--- config.mk ---
export PLATFORM = ihp-sg13g2
export DESIGN_NAME = timer_irq_ctrl
export DESIGN_NICKNAME = d
export VERILOG_FILES = /design/src/rtl/timer_irq_ctrl.sv
export SDC_FILE = /design/constraint.sdc
export NUM_CORES = 1
export LEC_CHECK = 0
export BUFFER_PORTS_ARGS = -buffer_cell sg13g2_buf_2
export CAP_MARGIN = 30
export CORE_MARGIN = 35
export CORE_UTILIZATION = 28
export CTS_CLUSTER_DIAMETER = 50
export DETAILED_ROUTE_END_ITERATION = 8
export GPL_TIMING_DRIVEN = 0
export PLACE_DENSITY = 0.49
export SLEW_MARGIN = 20
export SYNTH_ARGS = -nofsm -noshare
export SYNTH_HDL_FRONTEND = slang
export SYNTH_SLANG_ARGS = --single-unit
--- constraint.sdc ---
create_clock -name clk -period 1.2 [get_ports clk]
set_clock_uncertainty 0.2 [all_clocks]
set_input_delay 0.18 -clock clk [delete_from_list [all_inputs] [get_ports clk]]
set_output_delay 0.18 -clock clk [all_outputs]
set_load 0.01 [all_outputs]
--- src/rtl/timer_irq_ctrl.sv ---
// Programmable down-counting timer with periodic/one-shot modes and a level irq/ack handshake.
// Optional prescaler enabled by defining TIMER_PRESCALER_EN.
module timer_irq_ctrl #(
  parameter int unsigned       CNT_W          = 8,
  parameter int unsigned       PRESC_W        = 8,
  parameter logic [CNT_W-1:0]  RELOAD_DEFAULT = CNT_W'('h0F)
) (
  input  logic               clk,
  input  logic               reset,
  input  logic               enable,
  input  logic               cfg_we,
  input  logic [CNT_W-1:0]   cfg_reload,
  input  logic [PRESC_W-1:0] cfg_presc,
  input  logic               cfg_periodic,
  input  logic               irq_ack,
  output logic [CNT_W-1:0]   count,
  output logic               irq,
  output logic               irq_overrun,
  output logic               running
);

  typedef enum logic [1:0] {
    IDLE = 2'd0,
    RUN  = 2'd1,
    DONE = 2'd2
  } state_t;

  state_t           state, state_d;
  logic [CNT_W-1:0] count_d, reload_reg, reload_d;
  logic             periodic_reg, periodic_d;
  logic             irq_d, overrun_d;
  logic             tick, expire;

`ifdef TIMER_PRESCALER_EN
  logic [PRESC_W-1:0] presc_reg, presc_reg_d, presc_cnt, presc_cnt_d;
`else
  logic unused_cfg_presc;
  assign unused_cfg_presc = ^cfg_presc;
`endif

  // A config write wins over any tick on the same edge.
  always_comb begin
`ifdef TIMER_PRESCALER_EN
    tick = (state == RUN) && enable && !cfg_we && (presc_cnt == presc_reg);
`else
    tick = (state == RUN) && enable && !cfg_we;
`endif
    expire = tick && (count == '0);
  end

  always_comb begin
    state_d    = state;
    count_d    = count;
    reload_d   = reload_reg;
    periodic_d = periodic_reg;
    irq_d      = irq;
    overrun_d  = irq_overrun;
`ifdef TIMER_PRESCALER_EN
    presc_reg_d = presc_reg;
    presc_cnt_d = '0;
    if ((state == RUN) && enable && !cfg_we)
      presc_cnt_d = (presc_cnt == presc_reg) ? '0 : presc_cnt + PRESC_W'(1);
`endif

    if (!cfg_we) begin
      unique case (state)
        IDLE: if (enable) state_d = RUN;
        RUN: begin
          if (!enable)
            state_d = IDLE;
          else if (expire && !periodic_reg)
            state_d = DONE;
        end
        DONE: if (!enable) state_d = IDLE;
        default: state_d = IDLE;
      endcase
    end

    if (cfg_we) begin
      reload_d   = cfg_reload;
      periodic_d = cfg_periodic;
      count_d    = cfg_reload;
`ifdef TIMER_PRESCALER_EN
      presc_reg_d = cfg_presc;
`endif
    end else if (tick) begin
      if (count != '0)
        count_d = count - CNT_W'(1);
      else if (periodic_reg)
        count_d = reload_reg;
    end else if ((state == DONE) && !enable) begin
      count_d = reload_reg;
    end

    // An expiry coinciding with an ack keeps irq set and does not count as overrun.
    if (expire)
      irq_d = 1'b1;
    else if (irq_ack)
      irq_d = 1'b0;

    if (cfg_we)
      overrun_d = 1'b0;
    else if (expire && irq && !irq_ack)
      overrun_d = 1'b1;
  end

  always_ff @(posedge clk) begin
    if (reset) begin
      state        <= IDLE;
      count        <= RELOAD_DEFAULT;
      reload_reg   <= RELOAD_DEFAULT;
      periodic_reg <= 1'b1;
      irq          <= 1'b0;
      irq_overrun  <= 1'b0;
      running      <= 1'b0;
`ifdef TIMER_PRESCALER_EN
      presc_reg    <= '0;
      presc_cnt    <= '0;
`endif
    end else begin
      state        <= state_d;
      count        <= count_d;
      reload_reg   <= reload_d;
      periodic_reg <= periodic_d;
      irq          <= irq_d;
      irq_overrun  <= overrun_d;
      running      <= (state_d == RUN);
`ifdef TIMER_PRESCALER_EN
      presc_reg    <= presc_reg_d;
      presc_cnt    <= presc_cnt_d;
`endif
    end
  end

endmodule

After elaboration in Yosys (flattened, before gate mapping)
Cells that the tools add are included.
{"block": "op_classes", "addsub": 1, "div_mod_pow": 0, "muxes": 13, "n_reduce_logical": 18, "n_eq_ne": 4, "n_bitwise": 0, "n_mul": 0, "order_cmp": 0, "n_shift": 0}
{"cell": "$mux 8", "n": 5}
{"cell": "$mux 2", "n": 5}
{"cell": "$logic_not 8->1", "n": 1}
{"cell": "$reduce_bool 8->1", "n": 1}
{"cell": "$sub 8x1->8 const B", "n": 1}
{"cell": "$logic_and 1x1->1", "n": 7}
{"cell": "$pmux 2 s3", "n": 1}
{"cell": "$eq 2x1->1 const B", "n": 2}
{"cell": "$logic_not 1->1", "n": 4}
{"cell": "$ne 4x3->1 const B", "n": 1}
{"cell": "$reduce_bool 3->1", "n": 1}
{"cell": "$eq 2x2->1 const B", "n": 1}
{"cell": "$logic_not 2->1", "n": 1}
{"cell": "$mux 1", "n": 2}
{"cell": "$reduce_and 2->1", "n": 1}
{"cell": "$reduce_bool 2->1", "n": 1}
{"cell": "$reduce_or 2->1", "n": 1}
{"block": "totals", "output_inout_bits": 11, "reg_bits": 22, "romBits": 0, "ram_bits": 0, "word_cells": 43, "in_bits": 22, "latchBits": 0, "n_memories": 0}

Depth between registers and ports, before layout
Gate-level depths: netlist of the first run.
{"block": "depth", "depth_word": 10, "depth_mapped": 6, "ltp_nobuf": 5}

Worst setup path after synthesis of the first run
Ideal clock, no wire load.
{"block": "synth_timing", "path_type": "reg-to-reg", "start": "reg count[0]", "end": "reg running", "setup_time_ns": 0.125, "t_arrival_ns": 0.947, "stages_incl_launch_ff": 6, "path_slack_ns": -0.072, "n_path_buf": 0, "synth_period_minus_slack_ns": 1.272, "required_time_ns": 0.875, "cell_sequence": "dfrbpq_1 > or3_1 > nor3_2 > nand3_1 > o21ai_1 > a21oi_1"}
{"block": "synth_via", "elab_chain_len": 8}
{"element": "start, declared", "line_no": "16", "source": "output logic [CNT_W-1:0] count,"}
{"element": "start signal, assigned", "line_no": "122", "source": "count <= count_d;"}
{"element": "$logic_not 8->1", "line_no": "48", "source": "expire = tick && (count == '0);"}
{"element": "$logic_and 1x1->1", "line_no": "48"}
{"element": "$logic_and 1x1->1", "line_no": "71", "source": "else if (expire && !periodic_reg)"}
{"element": "$mux 2", "line_no": "71"}
{"element": "$mux 2", "line_no": "69", "source": "if (!enable)"}
{"element": "$pmux 2 s3", "line_no": "66", "source": "unique case (state)"}
{"element": "$mux 2", "line_no": "65", "source": "if (!cfg_we) begin"}
{"element": "$eq 2x1->1", "line_no": "127", "source": "running <= (state_d == RUN);"}
{"element": "end signal, assigned", "line_no": "127"}
{"element": "end, declared", "line_no": "19", "source": "output logic running"}
Every way passes these cells.
A chain may end at the register's enable or synchronous reset.

Worst setup path after layout of the first run
Ends and elaborated chain as after synthesis.

==> flow_metrics.py, run 1 <==
metrics = {
    "outcome": {
        "status": "finished with violations",
        "violations": "setup timing",
    },
    "cells_and_area": {
        "post-route-util": 0.4204,
        "n_antenna_cell": 0,
        "fill_cells": 488,
        "area_growth_pct": 39.90,
        "stdcell_count": 232,
        "design_area_um2": 3104,
        "multiInputGateArea_um2": 1136,
        "register_area_um2": 1094,
        "num-nets-final": 254,
        "drive_gt1_frac": 0.2586,
    },
    "timing": {
        "drv_slew": 0,
        "fin_crit_ns": 1.236,
        "max_freq_mhz": 808.9,
        "setup_violations": 8,
        "relSlewSlack": 0.9084,
        "drv_fanout": 0,
        "hold_ws_ns": 0.01105,
        "timing_hold_violations_final": 0,
        "fin_crit_sh": 1.030,
        "setup_slack_ns": -0.03625,
        "rsz0062_at_grt": "true",
        "tightest_slew_ns": 0.2297,
    },
    "yosys": {
        "yosys_warnings": 1,
        "synth_compound_area_frac": 0.1961,
        "synth_area_um2": 2219,
        "ys.flop_type": "dfrbpq_1",
        "yosysTopAreaCell": "dfrbpq_1",
        "muxShareOfSynthArea": 0.01636,
        "synth-simple-area-share": 0.2650,
        "synth.top_cell.area_share": 0.4857,
        "yosysMostFrequentCell": "dfrbpq_1",
        "synth_comb_area_leader": "simple AND/OR/NAND/NOR gates",
        "yosysSeqAreaShare": 0.4857,
        "postSynthAreaPerCell_um2": 15.41,
        "synth_area_leaders": "dfrbpq_1 (49%), o21ai_1 (7.4%), a21oi_1 (5.7%)",
        "syn-instance-count": 144,
        "ys_ff_latch": 22,
        "synth_xor_area_frac": 0.006542,
        "synth_common_cells": "dfrbpq_1 (22), o21ai_1 (18), a21oi_1 (14), nand2_1 (13), nand2b_1 (10)",
        "ys_types": 28,
    },
    "clock_tree": {
        "cts_tree": "done",
        "numCtsBuffers": 5,
        "clock_latency_ns": 0.20,
        "path_clk_slew_ns": 0.05,
        "numClockSinks": 22,
        "cts.path.max_buffers": 2,
        "ctsRootBufferMaster": "buf_4",
        "h-tree-depth": 2,
    },
    "place": {
        "dp_slack_ns": -0.2925,
        "numPortBuffers": 23,
        "place_inst": 191,
        "hpwl_um": 4003,
        "placed_cell_area_um2": 2609,
        "gp_congestion": 0.4944,
    },
    "power": {
        "p_leak_uw": 0.2786,
        "cellPowerDensity_nw_per_um2": 505.7,
        "vdd_drop_max_mv": 3.408,
    },
    "route": {
        "wl_per_cell_um": 24.22,
        "antenna_left": 0,
        "dr.pass1.iters": 4,
        "wl_metal4_um": 349,
        "drt-metal2-wl_um": 2714,
        "viasPerCell": 5.573,
        "drc": 0,
        "metal3WireLength_um": 2555,
        "drt_iter0_drc": 96,
        "wl_um": 5618,
        "num_vias": 1293,
    },
    "floorplanning": {
        "die_area_um2": 25290,
        "dieHeight_um": 159.0,
        "nWellTaps": 0,
        "core_um2": 7385,
        "die_w_um": 159.0,
        "ios": 33,
        "num_rows": 22,
        "start_util": 0.3005,
    },
    "global_routing": {
        "overflow": 0,
        "grt_start_max_net_pins": 9,
        "grt_pass1_vias": 1275,
        "grt_first_pass_wirelength_um": 8251,
        "antenna_found_initial": 0,
        "grtUsageTotal": 0.02873,
    },
    "flow_run": {
        "cap_violations": 0,
    },
    "setup_path": {
        "path_max_fanout": 5,
        "start_kind": "register",
        "crit_path_end_kind": "register",
        "worstPathRequired_ns": 1.07,
        "arrival_ns": 1.11,
        "path_class": "reg2reg",
    },
    "min_path": {
        "hold_class": "in2reg",
    },
}
## through the flow
step | TNS (ns) | power [uW]
4_1_cts | -0.03430 | 1564
5_1_grt | -0.7432 | 1631
6_report | -0.1002 | 1570
3_3_place_gp | -2.511 | 1200
2_1_floorplan | -0.1169 | 1141
3_5_place_dp | -2.722 | 1206
## final cells by class
class / count / share of cell area
Tie cell: 22 / 0.05143
Inverter: 4 / 0.007013
Clock inverter: 2 / 0.003507
Clock buffer: 5 / 0.02338
Buffer: 5 / 0.01695
Timing Repair Buffer: 60 / 0.1794
Sequential cell: 22 / 0.3524
Multi-Input combinational cell: 112 / 0.3659
## timing repair
item | CTS | global route
resized for setup | 13 | 9
hold buffers | 4 | 0
pin swaps | 9 | 9
setup buffers | 18 | 12
endpoints found under the setup margin | 13 | 12
endpoints found under the hold margin | 4 | 0
## path summary, 6_finish.rpt
| check | start | end | slack [ns] | cells after the start |
|---|---|---|---|---|
| setup / recovery | count[0] | running | -0.04 | 6 |
| hold / removal | cfg_reload[3] | reload_reg[3] | 0.01 | 3 |
| setup reg to reg | count[0] | running | -0.04 | 6 |
| hold reg to reg | reload_reg[1] | reload_reg[1] | 0.10 | 2 |
## worst max-delay path: stages (launching register included)
cell and delay [ns]:
dfrbpq_2 0.20, or3_1 0.20, nor3_2 0.10, nand3_1 0.09, buf_4 0.11, o21ai_1 0.12
a21oi_1 0.08
## report_power, final
group	total [uW]	internal (uW)	switching, uW
Sequential	1040	1020	21.3
Combinational	205	97.7	107
Clock	328	159	169
## routing by layer
| layer | vias up | track usage | part of all wire |
|---|---|---|---|
| Metal5 | - | 0 | 0 |
| Metal4 | 0 | 0 | 0.062 |
| Metal3 | 60 | 0.04874 | 0.45 |
| Metal2 | 560 | 0.06807 | 0.48 |
| Metal1 | 673 | - | - |
## layout by cell type, fill, tap and decap left out, types with 2 or more instances in the layout
master and count:
buf_4 6, nor2b_1 6, inv_1 6, a21oi_2 5, nor2_1 8, tiehi 22
buf_2 25, nand2b_1 10, nor2_2 2, or3_1 2, and2_1 6, nand3_1 4
a221oi_1 2, dfrbpq_1 13, dfrbpq_2 9, o21ai_1 18, nand2_1 12, a22oi_1 7
a21o_1 2, nor3_1 2, mux2_1 2, nor3_2 6, dlygate4sd3_1 4, buf_8 3
a21oi_1 10, buf_1 32
## logic make-up (layout without fill, tap and decap cells)
group	count (synthesis)	after routing
mux	2	2
other cells	1	22
simple gates	65	65
xor+xnor	1	1
flops	22	22
buf+inv	9	76
compound gates	44	44
Power figures use the tool's default switching activity.
==> inputs of run 2 (changes only) <==
==> constraint.sdc (replaced) <==
create_clock -name clk -period 1.2 [get_ports clk]
set_clock_uncertainty 0.2 [all_clocks]
set_input_delay 0.18 -clock clk [delete_from_list [all_inputs] [get_ports clk]]
set_output_delay 0.18 -clock clk [all_outputs]
set_load 0.02 [all_outputs]
==> flow_metrics.py, run 2 (same netlist as run 1, synthesis figures left out) <==
metrics = {
    "setup_path": {
        "start_kind": "register",
        "crit_chain": "buf_1, nand2b_2, nor3_2, a21oi_2, buf_8, buf_1, and2_1, a22oi_1",
        "cp_top_family": "simple AND/OR/NAND/NOR gates",
        "crit_path_end_kind": "register",
        "cp_num_buf_inv": 3,
        "cpMaxStageDelayCell": "dfrbpq_2",
        "cpPeakStageDelay_ns": 0.21,
        "path_max_fanout": 8,
        "crit_top_cell": "buf_1",
        "worstPathRequired_ns": 1.07,
        "rrSetupSlack_ns": -0.01,
        "path_depth": 8,
        "rr_worst_depth": 8,
        "path_class": "reg2reg",
        "arrival_ns": 1.08,
    },
    "timing": {
        "fin_crit_ns": 1.215,
        "relSlewSlack": 0.9130,
        "timing_hold_violations_final": 0,
        "setup_slack_ns": -0.01487,
        "max_freq_mhz": 823.1,
        "drv_slew": 0,
        "setup_violations": 2,
        "rsz0062_at_grt": "true",
        "drv_fanout": 0,
        "fin_crit_sh": 1.012,
        "tightest_slew_ns": 0.2182,
    },
    "route": {
        "drc": 0,
        "drt_iter0_drc": 32,
        "viasPerCell": 5.517,
        "antenna_left": 0,
        "wl_per_cell_um": 24.51,
        "num_vias": 1269,
        "dr.pass1.iters": 4,
        "wl_um": 5637,
    },
    "cells_and_area": {
        "fill_cells": 487,
        "drive_gt1_frac": 0.2565,
        "register_area_um2": 1094,
        "stdcell_count": 230,
        "num-nets-final": 251,
        "design_area_um2": 3072,
        "final_cell_mix": "buf_1 (31), buf_2 (25), tiehi (22), o21ai_1 (18), dfrbpq_1 (13)",
        "multiInputGateArea_um2": 1134,
        "n_antenna_cell": 0,
        "mostFrequentLayoutCell": "buf_1",
        "area_growth_pct": 38.43,
    },
    "min_path": {
        "whs_path_depth": 3,
        "hold_class": "in2reg",
    },
    "clock_tree": {
        "numCtsBuffers": 5,
        "numClockSinks": 22,
        "cts_tree": "done",
        "cts.path.max_buffers": 2,
        "path_clk_slew_ns": 0.05,
        "ctsRootBufferMaster": "buf_4",
        "h-tree-depth": 2,
        "clock_latency_ns": 0.19,
    },
    "power": {
        "vdd_drop_max_mv": 8.210,
        "cellPowerDensity_nw_per_um2": 516.0,
        "power_uw": 1585,
        "p_leak_uw": 0.2797,
    },
    "floorplanning": {
        "ios": 33,
        "nWellTaps": 0,
        "die_w_um": 159.0,
        "dieHeight_um": 159.0,
        "die_area_um2": 25290,
        "start_util": 0.3005,
        "core_um2": 7385,
        "num_rows": 22,
    },
    "global_routing": {
        "antenna_found_initial": 0,
        "grt_pass1_vias": 1293,
        "grt_first_pass_wirelength_um": 8668,
        "grt_start_max_net_pins": 9,
        "overflow": 0,
        "grtUsageTotal": 0.03012,
    },
    "place": {
        "placed_cell_area_um2": 2611,
        "hpwl_um": 4037,
        "gp_congestion": 0.4833,
        "place_inst": 191,
        "numPortBuffers": 23,
    },
    "outcome": {
        "status": "finished with violations",
        "violations": "setup timing",
    },
    "flow_run": {
        "cap_violations": 0,
    },
}
==> run 2: changes by cell type in the layout (fill, tap and decap cells not counted) <==
cell	previous run	this run
nand2_1	12	11
nand2_2	1	2
buf_8	3	2
buf_1	32	31
a21oi_1	10	11
a21oi_2	5	4
==> run 2: worst reg2reg max path: cells and delay by family, from the launching register on <==
family / cells / stage delay (ns)
and+or+nand+nor: 3 / 0.28
buffers and inverters: 3 / 0.25
DFF: 1 / 0.21
AOI/OAI and AO/OA: 2 / 0.15
==> run 2: stage by stage <==
step                hold WS [ns]  utilization  setup WS (ns)  TNS (ns)
global route            0.004334       0.4160       -0.07981   -0.6088
CTS                     0.004748       0.4012      -0.007306  -0.01575
finish                   0.01516       0.4160       -0.01487  -0.01826
global placement         0.08563       0.3506        -0.3036    -2.648
detailed placement       0.09490       0.3536        -0.3024    -2.737
floorplan                0.06811            -       -0.04752   -0.2084
==> run 2: repair_timing <==
action,in CTS,in global routing
hold buffers,4,0
endpoints found under the setup margin,13,12
hold endpoints to repair,4,0
resized for setup,13,6
setup buffers,19,8
pin swaps,13,9
==> run 2: layout make-up <==
type / count / area share
timing repair buffer: 57 / 0.1689
clock inverter: 2 / 0.003544
clock buffer: 6 / 0.02599
sequential: 22 / 0.3562
tie: 22 / 0.05198
multi-input combinational: 112 / 0.3692
inverter: 4 / 0.007088
buffer: 5 / 0.01713
==> run 2: routing by layer <==
metal | wire, um | GRT usage | vias to the layer above
Metal4 | 131 | 0 | 0
Metal5 | 0 | 0 | -
Metal2 | 3034 | 0.07367 | 566
Metal3 | 2471 | 0.04928 | 30
Metal1 | - | - | 673
==> run 2: final timing paths <==
check / startpoint / end
worst min register to register: reload_reg[1] / reload_reg[1]
worst min-delay path: cfg_reload[1] / reload_reg[1]
worst max register to register: state[0] / count[1]
worst max-delay path: state[0] / count[1]
==> run 2: power by group <==
part	switching [uW]	internal (uW)
combinational	119	95.8
sequential	18.2	1020
clock	168	168
==> inputs of run 3 (changes only) <==
- ABC_AREA: not set -> 1
- CTS_BUF_LIST: not set -> sg13g2_buf_16
- SLEW_MARGIN: 20 -> 25
==> flow_metrics.py, run 3 <==
metrics = {
    "setup_path": {
        "rrSetupSlack_ns": -0.14,
        "path_class": "reg2reg",
        "path_max_fanout": 4,
        "crit_path_end_kind": "register",
        "arrival_ns": 1.16,
        "crit_start": "count[1]",
        "endpoint": "count[6]",
        "timing.rr.start": "count[1]",
        "timing.rr.end": "count[6]",
        "start_kind": "register",
        "rr_worst_depth": 9,
        "worstPathRequired_ns": 1.02,
    },
    "clock_tree": {
        "ctsRootBufferMaster": "buf_16",
        "cts_tree": "done",
        "path_clk_slew_ns": 0.02,
        "cts.path.max_buffers": 2,
        "clock_latency_ns": 0.14,
        "numClockSinks": 22,
        "h-tree-depth": 2,
        "numCtsBuffers": 5,
    },
    "global_routing": {
        "overflow": 0,
        "grt_first_pass_wirelength_um": 7610,
        "grt_pass1_vias": 1141,
        "antenna_found_initial": 0,
        "grt_start_max_net_pins": 9,
        "grtUsageTotal": 0.02844,
    },
    "yosys": {
        "synth_area_leaders": "dfrbpq_1 (50%), nand2_1 (11%), a21oi_1 (7.1%)",
        "postSynthAreaPerCell_um2": 14.47,
        "synth.top_cell.area_share": 0.4967,
        "yosysTopAreaCell": "dfrbpq_1",
        "ys.flop_type": "dfrbpq_1",
        "yosys_warnings": 1,
        "yosysMostFrequentCell": "nand2_1",
        "yosysSeqAreaShare": 0.4967,
        "syn-instance-count": 150,
        "synth_common_cells": "nand2_1 (32), dfrbpq_1 (22), a21oi_1 (17), nand3_1 (17), inv_1 (16)",
        "ys_types": 23,
        "synth_area_um2": 2170,
        "ys_ff_latch": 22,
    },
    "timing": {
        "drv_fanout": 0,
        "drv_slew": 0,
        "rsz0062_at_grt": "true",
        "tightest_slew_ns": 0.1974,
        "timing_hold_violations_final": 0,
        "fin_crit_sh": 1.115,
        "setup_slack_ns": -0.1385,
        "tns_ns": -1.365,
        "setup_violations": 13,
        "max_freq_mhz": 747.1,
        "fin_crit_ns": 1.338,
        "relSlewSlack": 0.9213,
    },
    "route": {
        "viasPerCell": 4.969,
        "metal3WireLength_um": 2316,
        "drt_iter0_drc": 28,
        "wl_metal4_um": 43,
        "drt-metal2-wl_um": 2642,
        "wl_um": 5002,
        "dr.pass1.iters": 3,
        "wl_per_cell_um": 22.33,
        "antenna_left": 0,
        "drc": 0,
        "num_vias": 1113,
    },
    "cells_and_area": {
        "register_area_um2": 1083,
        "final_cell_mix": "nand2_1 (31), buf_2 (26), tiehi (22), dfrbpq_1 (19)",
        "n_antenna_cell": 0,
        "num-nets-final": 245,
        "multiInputGateArea_um2": 983.4,
        "design_area_um2": 3012,
        "area_growth_pct": 38.80,
        "fill_cells": 502,
        "stdcell_count": 224,
        "drive_gt1_frac": 0.2455,
        "mostFrequentLayoutCell": "nand2_1",
    },
    "outcome": {
        "status": "finished with violations",
        "violations": "setup timing",
    },
    "power": {
        "vdd_drop_max_mv": 5.554,
        "p_int_uw": 1717,
        "power_uw": 2094,
        "switching_share": 0.1797,
        "share_comb_of_total_power": 0.091,
        "cellPowerDensity_nw_per_um2": 695.3,
        "sequentialPowerShare": 0.499,
        "p_leak_uw": 0.2775,
        "p_switching_uw": 376.4,
        "clkPwrFrac": 0.411,
    },
    "min_path": {
        "whs_path_depth": 3,
        "hold_class": "in2reg",
    },
    "floorplanning": {
        "start_util": 0.2971,
        "ios": 33,
        "dieHeight_um": 158.0,
        "die_w_um": 158.0,
        "die_area_um2": 24980,
        "num_rows": 22,
        "core_um2": 7305,
        "nWellTaps": 0,
    },
    "place": {
        "gp_congestion": 0.4904,
        "hpwl_um": 3934,
        "placed_cell_area_um2": 2580,
        "place_inst": 200,
        "numPortBuffers": 24,
    },
    "flow_run": {
        "cap_violations": 0,
    },
}
[run 3: cell types whose count changed after synthesis, moves of 3 or more]
cell      before  now
a21oi_1       14   17
a22oi_1        7    1
and2_1         6    1
buf_1          4    1
inv_1          4   16
nand2_1       13   32
nand2_2        0    6
nand2b_1      10    4
nand3_1        4   17
nor3_1         6    1
o21ai_1       18    6
xnor2_1        0    4
[run 3: layer usage]
layer / part of all wire / track usage
Metal2: 0.53 / 0.06478
Metal4: 0.0086 / 0
Metal3: 0.46 / 0.05035
Metal5: 0 / 0
[run 3: cell families (layout without fill, tap and decap cells)]
logic type | count (synthesis) | after routing | synth area share
AOI/OAI and AO/OA | 24 | 24 | 0.1012
DFF | 22 | 22 | 0.4967
and+or+nand+nor | 79 | 79 | 0.3161
other | 1 | 22 | 0.003345
buffers and inverters | 20 | 73 | 0.05602
xor gates and xnor gates | 4 | 4 | 0.02676
[run 3: power by group through the flow]
stage               Sequential [uW]  Combinational (uW)  Clock (uW)
finish                         1040                 190         860
global route                   1050                 215         910
CTS                            1040                 190         877
detailed placement             1050                 174           0
global placement               1050                 169           0
floorplan                      1060                96.3           0
[run 3: timing repair]
item	CTS	global route
endpoints found under the setup margin	13	13
setup buffers	16	2
hold buffers	0	0
resized for setup	10	4
pin swaps	8	5
endpoints found under the hold margin	0	0
[run 3: how the worst min path moves through the flow]
stage,startpoint,end
after global routing,cfg_reload[2],reload_reg[2]
after detailed placement,irq_overrun,irq_overrun
after floorplan,periodic_reg,periodic_reg
final,cfg_periodic,periodic_reg
after CTS,cfg_periodic,periodic_reg
after global placement,periodic_reg,periodic_reg
[run 3: cell type report]
| cell class | instances | area share |
|---|---|---|
| Sequential cell | 22 | 0.3596 |
| Multi-Input combinational cell | 107 | 0.3265 |
| Timing Repair Buffer | 45 | 0.1367 |
| Clock buffer | 5 | 0.07530 |
| Tie cell | 22 | 0.05301 |
| Inverter | 18 | 0.03795 |
| Clock inverter | 3 | 0.005422 |
| Buffer | 2 | 0.005422 |
[run 3: critical path, stage by stage (launching register included)]
cell      delay [ns]
dfrbpq_2        0.18
nor2_2          0.06
nand3_1         0.08
buf_4           0.10
nor4_2          0.12
nand3_1         0.15
nand2_2         0.07
buf_1           0.10
a21oi_1         0.08
nor2b_1         0.08
[run 3: per-stage QoR]
stage / hold slack (ns) / setup slack, ns / util
2_1_floorplan: 0.07167 / -0.2587 / -
3_3_place_gp: 0.08774 / -0.4940 / 0.3482
3_5_place_dp: 0.08889 / -0.6140 / 0.3532
4_1_cts: 0.04259 / -0.1508 / 0.4078
5_1_grt: 0.05277 / -0.2513 / 0.4123
6_report: 0.05206 / -0.1385 / 0.4123
